**config.mk**
```make
export PLATFORM = asap7
export DESIGN_NAME = frame_buffer_scanout
export DESIGN_NICKNAME = d
export VERILOG_FILES = /design/src/rtl/frame_buffer_pkg.sv /design/src/rtl/scanout_skid_fifo.sv /design/src/rtl/frame_buffer_scanout.sv
export SDC_FILE = /design/constraint.sdc
export NUM_CORES = 1
export LEC_CHECK = 0
export ABC_AREA = 0
export BUFFER_PORTS_ARGS = -buffer_cell BUFx2_ASAP7_75t_R
export CAP_MARGIN = 20
export CORE_MARGIN = 3
export CORE_UTILIZATION = 45
export CORNER = TC
export CTS_CLUSTER_SIZE = 28
export DETAILED_ROUTE_END_ITERATION = 12
export HOLD_SLACK_MARGIN = 5.0
export PLACE_DENSITY = 0.75
export SYNTH_ARGS = -nofsm -noshare
export SYNTH_HDL_FRONTEND = slang
export SYNTH_HIERARCHICAL = 1
export SYNTH_MINIMUM_KEEP_SIZE = 0
export SYNTH_SLANG_ARGS = --single-unit
export TNS_END_PERCENT = 5
```
**constraint.sdc**
```tcl
# times in ps, capacitances in fF
create_clock -name clk -period 330 [get_ports clk]
set_input_delay 82.5 -clock clk [delete_from_list [all_inputs] [get_ports clk]]
set_output_delay 82.5 -clock clk [all_outputs]
set_load 2 [all_outputs]
```
**src/rtl/frame_buffer_pkg.sv**
```systemverilog
// ---------------------------------------------------------------------------
// frame_buffer_pkg: shared types for the frame-buffer scanout engine
// Revision: 1.0
// ---------------------------------------------------------------------------
`default_nettype none

package frame_buffer_pkg;

    // Pixel width carried by the beat struct; the top-level DATA_SIZE must match.
    localparam int PIXEL_W = 1;

    typedef enum logic [1:0] {
        IDLE   = 2'd0,
        ACTIVE = 2'd1,
        BLANK  = 2'd2,
        FLIP   = 2'd3
    } scanout_state_t;

    typedef struct packed {
        logic [PIXEL_W-1:0] data;
        logic               line_end;
        logic               frame_end;
    } pixel_beat_t;

endpackage

`default_nettype wire

```
**src/rtl/scanout_skid_fifo.sv**
```systemverilog
// ---------------------------------------------------------------------------
// scanout_skid_fifo: 2-entry FIFO of pixel beats between SRAM return and output
// Revision: 1.0
// ---------------------------------------------------------------------------
`default_nettype none

module scanout_skid_fifo
    import frame_buffer_pkg::*;
(
    input  logic        clk,
    input  logic        n_rst,
    input  logic        push_i,
    input  pixel_beat_t push_beat_i,
    input  logic        pop_i,
    output pixel_beat_t head_o,
    output logic [1:0]  count_o
);

    pixel_beat_t mem_q [2];
    logic        wr_ptr_q;
    logic        rd_ptr_q;
    logic [1:0]  count_q;
    logic        w_pop;

    // The issuing side never pushes into a full FIFO, so only pop needs guarding.
    assign w_pop = pop_i && (count_q != 2'd0);

    always_ff @(posedge clk or negedge n_rst) begin
        if (!n_rst) begin
            mem_q[0] <= '0;
            mem_q[1] <= '0;
            wr_ptr_q <= 1'b0;
            rd_ptr_q <= 1'b0;
            count_q  <= 2'd0;
        end else begin
            if (push_i) begin
                mem_q[wr_ptr_q] <= push_beat_i;
                wr_ptr_q        <= ~wr_ptr_q;
            end
            if (w_pop) begin
                rd_ptr_q <= ~rd_ptr_q;
            end
            case ({push_i, w_pop})
                2'b10:   count_q <= count_q + 2'd1;
                2'b01:   count_q <= count_q - 2'd1;
                default: count_q <= count_q;
            endcase
        end
    end

    assign head_o  = mem_q[rd_ptr_q];
    assign count_o = count_q;

endmodule

`default_nettype wire

```
**src/rtl/frame_buffer_scanout.sv**
```systemverilog
// ---------------------------------------------------------------------------
// frame_buffer_scanout: raster read engine for the double-buffered pixel SRAM
// Revision: 1.0
// ---------------------------------------------------------------------------
`default_nettype none

module frame_buffer_scanout
    import frame_buffer_pkg::*;
#(
    parameter int ADDR_SIZE    = 8,
    parameter int DATA_SIZE    = PIXEL_W,
    parameter int H_PIXELS     = 16,
    parameter int V_LINES      = 16,
    parameter int BLANK_CYCLES = 4
)(
    input  logic                 clk,
    input  logic                 n_rst,
    input  logic                 enable,
    input  logic                 frame_done,
    output logic [ADDR_SIZE-1:0] read_addr,
    input  logic [DATA_SIZE-1:0] read_data,
    output logic                 flip,
    output logic [DATA_SIZE-1:0] pixel_data,
    output logic                 pixel_valid,
    input  logic                 pixel_ready,
    output logic                 line_end,
    output logic                 frame_end,
    output logic                 flip_pending
);

    localparam int XW = (H_PIXELS > 1) ? $clog2(H_PIXELS) : 1;
    localparam int YW = (V_LINES > 1) ? $clog2(V_LINES) : 1;
    localparam int BW = $clog2(BLANK_CYCLES);
    localparam logic [XW-1:0] X_LAST     = XW'(H_PIXELS - 1);
    localparam logic [YW-1:0] Y_LAST     = YW'(V_LINES - 1);
    localparam logic [BW-1:0] BLANK_LAST = BW'(BLANK_CYCLES - 1);

    scanout_state_t       state_q, state_d;
    logic [ADDR_SIZE-1:0] addr_q, addr_d;
    logic [XW-1:0]        x_q, x_d;
    logic [YW-1:0]        y_q, y_d;
    logic [BW-1:0]        blank_q, blank_d;
    logic                 flip_pending_q, flip_pending_d;
    logic                 inflight_q;
    logic                 line_end_q;
    logic                 frame_end_q;

    logic                 w_issue;
    logic                 w_x_last;
    logic                 w_y_last;
    logic                 w_blank_done;
    logic                 w_credit;
    logic [1:0]           w_fifo_count;
    logic [1:0]           w_outstanding;
    pixel_beat_t          w_push_beat;
    pixel_beat_t          w_head;

    assign w_x_last      = (x_q == X_LAST);
    assign w_y_last      = (y_q == Y_LAST);
    assign w_blank_done  = (blank_q == BLANK_LAST);
    // Beats queued plus the one read still in the SRAM pipe must fit the 2-entry FIFO.
    assign w_outstanding = w_fifo_count + {1'b0, inflight_q};
    assign w_credit      = (w_outstanding < 2'd2);

    always_comb begin
        state_d = state_q;
        addr_d  = addr_q;
        x_d     = x_q;
        y_d     = y_q;
        blank_d = blank_q;
        w_issue = 1'b0;
        case (state_q)
            IDLE: begin
                if (enable) begin
                    state_d = ACTIVE;
                    addr_d  = '0;
                    x_d     = '0;
                    y_d     = '0;
                end
            end
            ACTIVE: begin
                if (w_credit) begin
                    w_issue = 1'b1;
                    addr_d  = addr_q + ADDR_SIZE'(1);
                    if (w_x_last) begin
                        x_d = '0;
                        if (w_y_last) begin
                            y_d     = '0;
                            addr_d  = '0;
                            blank_d = '0;
                            state_d = BLANK;
                        end else begin
                            y_d = y_q + YW'(1);
                        end
                    end else begin
                        x_d = x_q + XW'(1);
                    end
                end
            end
            BLANK: begin
                if (!w_blank_done) begin
                    blank_d = blank_q + BW'(1);
                end else if (!inflight_q && (w_fifo_count == 2'd0)) begin
                    if (flip_pending_q) begin
                        state_d = FLIP;
                    end else if (enable) begin
                        state_d = ACTIVE;
                    end else begin
                        state_d = IDLE;
                    end
                end
            end
            FLIP: begin
                state_d = enable ? ACTIVE : IDLE;
            end
            default: begin
                state_d = IDLE;
            end
        endcase
    end

    assign flip = (state_q == FLIP);
    // A frame_done arriving with the flip re-arms the flag for the next blank.
    assign flip_pending_d = (flip_pending_q && !flip) || frame_done;

    always_ff @(posedge clk or negedge n_rst) begin
        if (!n_rst) begin
            state_q        <= IDLE;
            addr_q         <= '0;
            x_q            <= '0;
            y_q            <= '0;
            blank_q        <= '0;
            flip_pending_q <= 1'b0;
            inflight_q     <= 1'b0;
            line_end_q     <= 1'b0;
            frame_end_q    <= 1'b0;
        end else begin
            state_q        <= state_d;
            addr_q         <= addr_d;
            x_q            <= x_d;
            y_q            <= y_d;
            blank_q        <= blank_d;
            flip_pending_q <= flip_pending_d;
            inflight_q     <= w_issue;
            line_end_q     <= w_issue && w_x_last;
            frame_end_q    <= w_issue && w_x_last && w_y_last;
        end
    end

    assign w_push_beat.data      = read_data;
    assign w_push_beat.line_end  = line_end_q;
    assign w_push_beat.frame_end = frame_end_q;

    scanout_skid_fifo u_fifo (
        .clk         (clk),
        .n_rst       (n_rst),
        .push_i      (inflight_q),
        .push_beat_i (w_push_beat),
        .pop_i       (pixel_ready),
        .head_o      (w_head),
        .count_o     (w_fifo_count)
    );

    assign read_addr    = addr_q;
    assign pixel_valid  = (w_fifo_count != 2'd0);
    assign pixel_data   = w_head.data;
    assign line_end     = w_head.line_end;
    assign frame_end    = w_head.frame_end;
    assign flip_pending = flip_pending_q;

endmodule

`default_nettype wire
```
==> results_dict.tcl, run 1 <==
set metrics [dict create \
    cts_tree "done" \
    hp-class "in -> reg" \
    path_clk_slew_ps 32 \
    grt_pass1_vias 1769 \
    synth_cells 199 \
    crit_path_end_kind "register" \
    drt_iter0_drc 56 \
    synth_ff_type "DFFASRHQNx1" \
    max-vdd-ir-drop_uv 4038 \
    cts_setup_buffers 0 \
    ys_seq_elements 34 \
    via_per_inst 6.201 \
    tightest_slew_ps 146.4 \
    critPathLaunch "u_fifo/count_o[1]$_DFFE_PN0P_" \
    min_period_ps 306.1 \
    max_freq_mhz 3267 \
    cp_num_buf_inv 3 \
    fillers 328 \
    synthMostInstantiatedCell "DFFASRHQNx1" \
    startpoint_type "register" \
    ctsResizeCount 0 \
    placed_area_sq_um 32.69 \
    yosys_warnings 33 \
    fin_nets 268 \
    path_class "reg -> reg" \
    tns_ps 0 \
    rsz0062_at_grt "false" \
    seqCellArea_sq_um 12.89 \
    crit_top_cell "OR4x1" \
    portBuffers 19 \
    p_total_uw 737.2 \
    synth_top_cell_by_area "DFFASRHQNx1" \
    wl_um 517 \
    grt_start_max_net_pins 35 \
    fp.dieArea_sq_um 193.0 \
    post-dp-hpwl_um 402.7 \
    multiInputGateArea_sq_um 12.61 \
    ios 20 \
    outcome "completed" \
    area_growth_pct 19.56 \
    relSlewSlack_pct 54.26 \
    place_congestion 0.5368 \
    period_share_pct 92.75 \
    synthTopCellsByCount "DFFASRHQNx1, INVx1, OA21x2, AO21x1, NAND2x1" \
    syn_area_per_cell_sq_um 0.1408 \
    stdcell_count 319 \
    final-setup-viol-count 0 \
    p_sw_share_pct 41.88 \
    cellPowerDensity_nw_per_um2 22000 \
    htree_levels 2 \
    critPathTopFamily "simple AND/OR/NAND/NOR gates" \
    final_area_sq_um 33.50 \
    overflow 0 \
    dp_cells 311 \
    crit_fanout 9 \
    die_w_um 13.89 \
    max_cap_viol_count 0 \
    async_flop_share_pct 100.0 \
    p_clk_share_pct 11.0 \
    num_rows 28 \
    synth_area_sq_um 28.02 \
    cts.sinks 34 \
    diodes 0 \
    p_int_uw 428.4 \
    worstPathRequired_ps 380 \
    skew_ps 5.192 \
    hold_start "frame_done" \
    ys_seq_area_share_pct 45.99 \
    p_sw_uw 308.8 \
    max_stage_delay_ps 73 \
    hold_viol 0 \
    routedWlPerCell_um 1.621 \
    die-height_um 13.89 \
    drc 0 \
    vias 1978 \
    drv_slew 0 \
    p_leak_uw 0.02205 \
    synth_top_area_share_pct 45.99 \
    yosysUniqueCellTypes 32 \
    root_buffer "BUFx2" \
    cts_max_path_buffers 2 \
    pwr-share-seq_pct 32.4 \
    initial_core_util_pct 47.34 \
    coreArea_sq_um 59.19 \
    first_pass_iters 3 \
    worstReg2RegStart "u_fifo/count_o[1]$_DFFE_PN0P_" \
    drive_above_1_share_pct 31.94 \
    clock_latency_ps 52 \
    hold_buffers 0 \
    crit_arrival_ps 356 \
    synthTopCellsByArea "DFFASRHQNx1, OA21x2, INVx1" \
    crit_slowest_cell "DFFASRHQNx1" \
    grt_pass1_wl_um 845 \
    drtAntennaViolNets 0 \
    crit_chain "INVx2, INVx1, AND4x1, OR4x1, BUFx3, OR4x1, AND2x2" \
    cts_buffers 5 \
    comb_power_share_pct 56.6 \
    grt_usage_pct 3.333 \
]
[final cells by class]
class                   instances  area share [%]
clock buffers                   8           2.437
inverters                      33           4.613
multi-input cells             122           37.64
flip-flops and latches         34           38.47
well taps                      56           4.874
tie cells                      34           4.439
repair buffers                 32           7.528
[metal layers]
metal | GRT usage [%] | wire length, um | vias to the layer above
M7 | 0 | 0 | -
M6 | 0 | 0 | 0
M5 | 0.9286 | 10 | 0
M4 | 1.686 | 50 | 11
M3 | 5.903 | 235 | 96
M2 | 7.792 | 220 | 1100
M1 | - | - | 771
[registers in the layout, summed over array words and instances (netlist names)]
name,cells
inflight_q,1
frame_end_q,1
line_end_q,1
u_fifo/count_o,2
u_fifo/rd_ptr_q,1
y_q,4
flip_pending,1
state_q,2
u_fifo/mem_q,6
x_q,4
blank_q,2
read_addr,8
u_fifo/wr_ptr_q,1
[per-stage QoR]
stage | hold slack (ps) | utilization (%) | worst slack, ps
6_report | 40.35 | 56.60 | 23.91
5_1_grt | 36.62 | 56.60 | 15.76
4_1_cts | 39.35 | 56.60 | 24.54
3_5_place_dp | 58.88 | 55.22 | 30.56
3_3_place_gp | 57.98 | 55.22 | 35.19
2_1_floorplan | 55.30 | - | 20.48
[final timing paths]
kind,slack (ps),depth (start not counted),endpoint
worst min register to register,57,1,x_q[3]$_DFFE_PN0P_
min in group asynchronous,52,1,read_addr[3]$_DFFE_PN0P_
max in group asynchronous,247,1,u_fifo/count_o[0]$_DFFE_PN0P_
worst max register to register,24,7,blank_q[1]$_DFFE_PN0P_
worst max-delay path,24,7,blank_q[1]$_DFFE_PN0P_
worst min-delay path,40,3,flip_pending$_DFF_PN0_
[logic make-up (layout without fill, tap and decap cells)]
family	Yosys count	in the layout	synth area share, %
AND/OR/NAND/NOR	67	67	22.53
flip-flops	34	34	45.99
XOR/XNOR	3	3	1.717
AO/OA/AOI/OAI	52	52	20.76
buffers and inverters	41	73	8.689
other	2	34	0.3122
[worst reg2reg max path: cells and delay by family (launching register included)]
| family | cells | stage delay (ps) |
|---|---|---|
| DFF | 1 | 73 |
| buffers and inverters | 3 | 80 |
| and+or+nand+nor | 4 | 150 |
[cells in the final DEF, fill, tap and decap left out]
cell type,Yosys,layout
OAI22x1,1,1
NAND2x1,12,12
INVx1,28,28
OA211x2,8,8
OR2x2,3,3
DFFASRHQNx1,34,34
AO211x2,1,1
NOR3x1,1,1
OA31x2,1,1
AND3x1,11,11
OA21x2,16,16
BUFx10,0,1
AOI221x1,1,1
BUFx8,0,1
AOI21x1,6,6
TIEHIx1,2,34
OR5x1,3,3
AND5x1,2,2
OR3x1,8,8
AND4x1,2,2
INVx2,3,3
BUFx2,3,25
NOR2x1,8,8
NAND2x2,1,1
XOR2x2,1,1
AO21x1,12,12
INVx3,2,2
OR4x1,10,10
AND2x2,6,6
XNOR2x2,2,2
AO32x1,1,1
BUFx3,1,13
OAI21x1,5,5
[power by group through the flow]
stage / registers, uW / clock network [uW] / logic [uW]
after floorplan: 233 / 0 / 353
after global placement: 242 / 0 / 416
after detailed placement: 243 / 0 / 420
after CTS: 239 / 82.0 / 421
after global routing: 244 / 85.9 / 440
final: 239 / 80.8 / 417
Power figures use the tool's default switching activity.
==> run 2, diff against run 1 <==
--- a/config.mk
+++ b/config.mk
@@ -11,6 +11,7 @@
 export CORE_MARGIN = 3
 export CORE_UTILIZATION = 45
 export CORNER = TC
+export CTS_BUF_LIST = BUFx4_ASAP7_75t_R BUFx8_ASAP7_75t_R
 export CTS_CLUSTER_SIZE = 28
 export DETAILED_ROUTE_END_ITERATION = 12
 export HOLD_SLACK_MARGIN = 5.0
==> results_dict.tcl, run 2 (synthesis results as in run 1) <==
set metrics [dict create \
    outcome "completed" \
    first_pass_iters 2 \
    hold_buffers 0 \
    reg2reg_depth 7 \
    startpoint_type "register" \
    cellPowerDensity_nw_per_um2 22070 \
    path_clk_slew_ps 21 \
    overflow 0 \
    period_share_pct 92.22 \
    drt_iter0_drc 64 \
    clock_latency_ps 54 \
    dp_cells 311 \
    hold_depth 3 \
    grt_pass1_vias 1769 \
    cts.sinks 34 \
    cts_max_path_buffers 2 \
    worstReg2RegStart "u_fifo/count_o[1]$_DFFE_PN0P_" \
    m4WireLength_um 49 \
    place_congestion 0.5368 \
    portBuffers 19 \
    timing.rr.end "blank_q[1]$_DFFE_PN0P_" \
    max-vdd-ir-drop_uv 4033 \
    ctsResizeCount 0 \
    wl_um 519 \
    grt_start_max_net_pins 35 \
    coreArea_sq_um 59.19 \
    drc 0 \
    drive_above_1_share_pct 31.94 \
    final-setup-viol-count 0 \
    fillers 326 \
    initial_core_util_pct 47.34 \
    relSlewSlack_pct 54.24 \
    post-dp-hpwl_um 402.7 \
    root_buffer "BUFx4" \
    via_per_inst 6.172 \
    max_freq_mhz 3286 \
    largest_register_ffs 8 \
    p_leak_uw 0.02210 \
    rrSetupSlack_ps 26 \
    min_period_ps 304.3 \
    stdcell_count 319 \
    tns_ps 0 \
    num_rows 28 \
    grt_usage_pct 3.333 \
    hp-class "in -> reg" \
    min_to "flip_pending$_DFF_PN0_" \
    max_cap_viol_count 0 \
    area_growth_pct 19.67 \
    tightest_slew_ps 146.4 \
    cts_buffers 5 \
    grt_pass1_wl_um 847 \
    fp.dieArea_sq_um 193.0 \
    rsz0062_at_grt "false" \
    ios 20 \
    diodes 0 \
    crit_fanout 7 \
    routedWlPerCell_um 1.627 \
    wl_m2_um 222 \
    hold_viol 0 \
    cts_setup_buffers 0 \
    vias 1969 \
    wl_m3_um 235 \
    hold_start "frame_done" \
    path_class "reg -> out" \
    htree_levels 2 \
    drtAntennaViolNets 0 \
    worstPathRequired_ps 248 \
    die-height_um 13.89 \
    die_w_um 13.89 \
    fin_hold_ws_ps 41.63 \
    cts_tree "done" \
    crit_path_end_kind "primary output" \
    crit_arrival_ps 222 \
    layout_common_cells "DFFASRHQNx1, TIEHIx1, INVx1" \
    drv_slew 0 \
    skew_ps 3.436 \
    fin_nets 268 \
]
-- run 2: changes by cell type in the layout (fill, tap and decap cells not counted), sizes merged --
cell / previous run / this run
INV: 33 / 34
BUF: 40 / 39
-- run 2: worst max-delay path by stage --
stage / from / to / cells after the start
6_report: state_q[0]$_DFFE_PN0P_ / flip / 3
5_1_grt: u_fifo/count_o[1]$_DFFE_PN0P_ / blank_q[1]$_DFFE_PN0P_ / 7
4_1_cts: state_q[0]$_DFFE_PN0P_ / flip / 3
3_5_place_dp: u_fifo/count_o[1]$_DFFE_PN0P_ / blank_q[1]$_DFFE_PN0P_ / 7
3_3_place_gp: state_q[0]$_DFFE_PN0P_ / blank_q[1]$_DFFE_PN0P_ / 6
2_1_floorplan: u_fifo/count_o[0]$_DFFE_PN0P_ / x_q[1]$_DFFE_PN0P_ / 7
-- run 2: power breakdown --
| part | internal [uW] | switching [uW] | leakage, uW |
|---|---|---|---|
| registers | 188 | 52.1 | 0.00581 |
| clock network | 43.5 | 39.8 | 0.00101 |
| logic | 200 | 217 | 0.0153 |
| total | 431 | 309 | 0.0221 |
-- run 2: critical path, cell delays in order (launching register included) --
cell and delay (ps):
DFFASRHQNx1 86, BUFx3 38, NOR2x1 17, BUFx2 24
-- run 2: metrics by stage --
step / total power, uW / worst slack [ps] / util (%) / cell area, sq um
after floorplan: 585.2 / 20.48 / - / 29.42
after global placement: 657.9 / 35.19 / 55.22 / 32.69
after detailed placement: 662.6 / 30.56 / 55.22 / 32.69
after CTS: 745.2 / 25.00 / 56.65 / 33.53
after global routing: 773.6 / 17.33 / 56.65 / 33.53
final: 740.1 / 25.67 / 56.65 / 33.53
-- run 2: area by class of cell --
| class | count | area, sq um | share of cell area [%] |
|---|---|---|---|
| clock buffers | 7 | 0.7873 | 2.348 |
| clock inverters | 1 | 0.05832 | 0.1739 |
| inverters | 33 | 1.545 | 4.609 |
| multi-input cells | 122 | 12.61 | 37.61 |
| flip-flops and latches | 34 | 12.89 | 38.43 |
| well taps | 56 | 1.633 | 4.870 |
| tie cells | 34 | 1.487 | 4.435 |
| repair buffers | 32 | 2.522 | 7.522 |
-- run 2: per-layer routing --
metal	share of wire [%]	global-route usage [%]	vias to the layer above
M4	9.4	1.625	10
M1	-	-	771
M5	1.9	0.9286	0
M2	43	7.846	1098
M3	45	5.903	90
M7	0	0	-
M6	0	0	0
==> run 3, diff against run 2 <==
--- a/config.mk
+++ b/config.mk
@@ -8,14 +8,16 @@
 export ABC_AREA = 0
 export BUFFER_PORTS_ARGS = -buffer_cell BUFx2_ASAP7_75t_R
 export CAP_MARGIN = 20
+export CELL_PAD_IN_SITES_DETAIL_PLACEMENT = 1
+export CELL_PAD_IN_SITES_GLOBAL_PLACEMENT = 2
 export CORE_MARGIN = 3
-export CORE_UTILIZATION = 45
+export CORE_UTILIZATION = 41
 export CORNER = TC
 export CTS_BUF_LIST = BUFx4_ASAP7_75t_R BUFx8_ASAP7_75t_R
 export CTS_CLUSTER_SIZE = 28
 export DETAILED_ROUTE_END_ITERATION = 12
 export HOLD_SLACK_MARGIN = 5.0
-export PLACE_DENSITY = 0.75
+export PLACE_DENSITY = 0.92
 export SYNTH_ARGS = -nofsm -noshare
 export SYNTH_HDL_FRONTEND = slang
 export SYNTH_HIERARCHICAL = 1
==> results_dict.tcl, run 3 (synthesis results as in run 1) <==
set metrics [dict create \
    outcome "completed" \
    first_pass_iters 2 \
    cts_tree "done" \
    die_w_um 14.27 \
    relSlewSlack_pct 50.53 \
    final_area_sq_um 33.36 \
    ctsResizeCount 0 \
    layout_common_cells "DFFASRHQNx1, TIEHIx1, INVx1" \
    tns_ps 0 \
    place_ws_ps 16.82 \
    drtAntennaViolNets 0 \
    num_rows 29 \
    fin_hold_ws_ps 42.36 \
    wl_um 537 \
    cts_max_path_buffers 2 \
    diodes 0 \
    max_cap_viol_count 0 \
    vias 1959 \
    placed_area_sq_um 32.66 \
    hold_buffers 0 \
    wl_m3_um 248 \
    startpoint_type "register" \
    ios 20 \
    fin_nets 267 \
    layout_setup_ws_ps 14.24 \
    post-dp-hpwl_um 417.7 \
    htree_levels 2 \
    p_total_uw 726.0 \
    overflow 0 \
    wl_m2_um 228 \
    via_per_inst 6.122 \
    cellPowerDensity_nw_per_um2 21760 \
    p_leak_uw 0.02178 \
    portBuffers 19 \
    hold_depth 3 \
    hold_start "frame_done" \
    final-setup-viol-count 0 \
    period_share_pct 95.68 \
    drc 0 \
    cts.sinks 34 \
    drv_slew 0 \
    cts_buffers 5 \
    crit_arrival_ps 354 \
    area_growth_pct 19.04 \
    grt_start_max_net_pins 35 \
    rsz0062_at_grt "false" \
    drive_above_1_share_pct 31.68 \
    hp-class "in -> reg" \
    fp.dieArea_sq_um 203.5 \
    crit_path_end_kind "register" \
    path_clk_slew_ps 21 \
    min_to "flip_pending$_DFF_PN0_" \
    reg2reg_depth 7 \
    min_period_ps 315.8 \
    max_freq_mhz 3167 \
    worstPathRequired_ps 368 \
    grt_pass1_wl_um 890 \
    crit_fanout 11 \
    worstReg2RegStart "u_fifo/count_o[0]$_DFFE_PN0P_" \
    routedWlPerCell_um 1.678 \
    rrSetupSlack_ps 14 \
    initial_core_util_pct 43.60 \
    grt_pass1_vias 1826 \
    clock_latency_ps 55 \
    skew_ps 3.388 \
    cts_setup_buffers 0 \
    die-height_um 14.27 \
    tightest_slew_ps 158.3 \
    max-vdd-ir-drop_uv 4029 \
    hold_viol 0 \
    coreArea_sq_um 64.27 \
    path_class "reg -> reg" \
    root_buffer "BUFx4" \
    largest_register_ffs 8 \
    grt_usage_pct 3.195 \
    place_congestion 0.5300 \
    m4WireLength_um 43 \
    drt_iter0_drc 35 \
    timing.rr.end "read_addr[2]$_DFFE_PN0P_" \
]
run 3: changes by cell type in the layout (fill, tap and decap cells not counted), sizes merged:
cell / change
BUF: -3
INV: +2
run 3: report_power, final:
part | internal, uW | leakage [uW] | switching [uW]
clock | 30.2 | 0.000776 | 42.4
sequential | 188 | 0.00581 | 47.8
combinational | 198 | 0.0152 | 220
total | 416 | 0.0218 | 310
run 3: per-stage QoR:
step | cells | util (%)
after CTS | 320 | 51.91
final | 320 | 51.91
after floorplan | 231 | -
after detailed placement | 312 | 50.82
after global routing | 320 | 51.91
after global placement | 312 | 50.82
run 3: how the worst max path moves through the flow:
stage                                       start                       end  slack, ps  cells past startpoint
finish              u_fifo/count_o[0]$_DFFE_PN0P_  read_addr[2]$_DFFE_PN0P_         14                      7
global route        u_fifo/count_o[0]$_DFFE_PN0P_  read_addr[2]$_DFFE_PN0P_        0.2                      7
floorplan           u_fifo/count_o[0]$_DFFE_PN0P_        x_q[1]$_DFFE_PN0P_         20                      7
global placement                           enable  read_addr[2]$_DFFE_PN0P_         20                      7
detailed placement  u_fifo/count_o[0]$_DFFE_PN0P_        y_q[3]$_DFFE_PN0P_         17                      6
CTS                 u_fifo/count_o[0]$_DFFE_PN0P_  read_addr[2]$_DFFE_PN0P_         14                      7
run 3: final cells by class:
class                   count  area, sq um
fillers                   481        30.91
flip-flops and latches     34        12.89
multi-input cells         122        12.61
repair buffers             31        2.435
well taps                  58        1.691
inverters                  33        1.545
tie cells                  34        1.487
clock buffers               5       0.5103
clock inverters             3       0.1895
run 3: worst max-delay path: stages, from the launching register on:
cell,delay (ps)
DFFASRHQNx1,63
INVx1,29
INVx1,20
OA211x2,37
OR4x1,69
BUFx3,39
OAI21x1,12
OA211x2,27
run 3: layer usage:
layer | track usage (%) | vias up | share of wire [%]
M1 | - | 769 | -
M2 | 7.401 | 1098 | 42
M3 | 5.789 | 79 | 46
M4 | 1.477 | 13 | 8.0
M5 | 0.9038 | 0 | 3.0
M6 | 0 | 0 | 0
M7 | 0 | - | 0
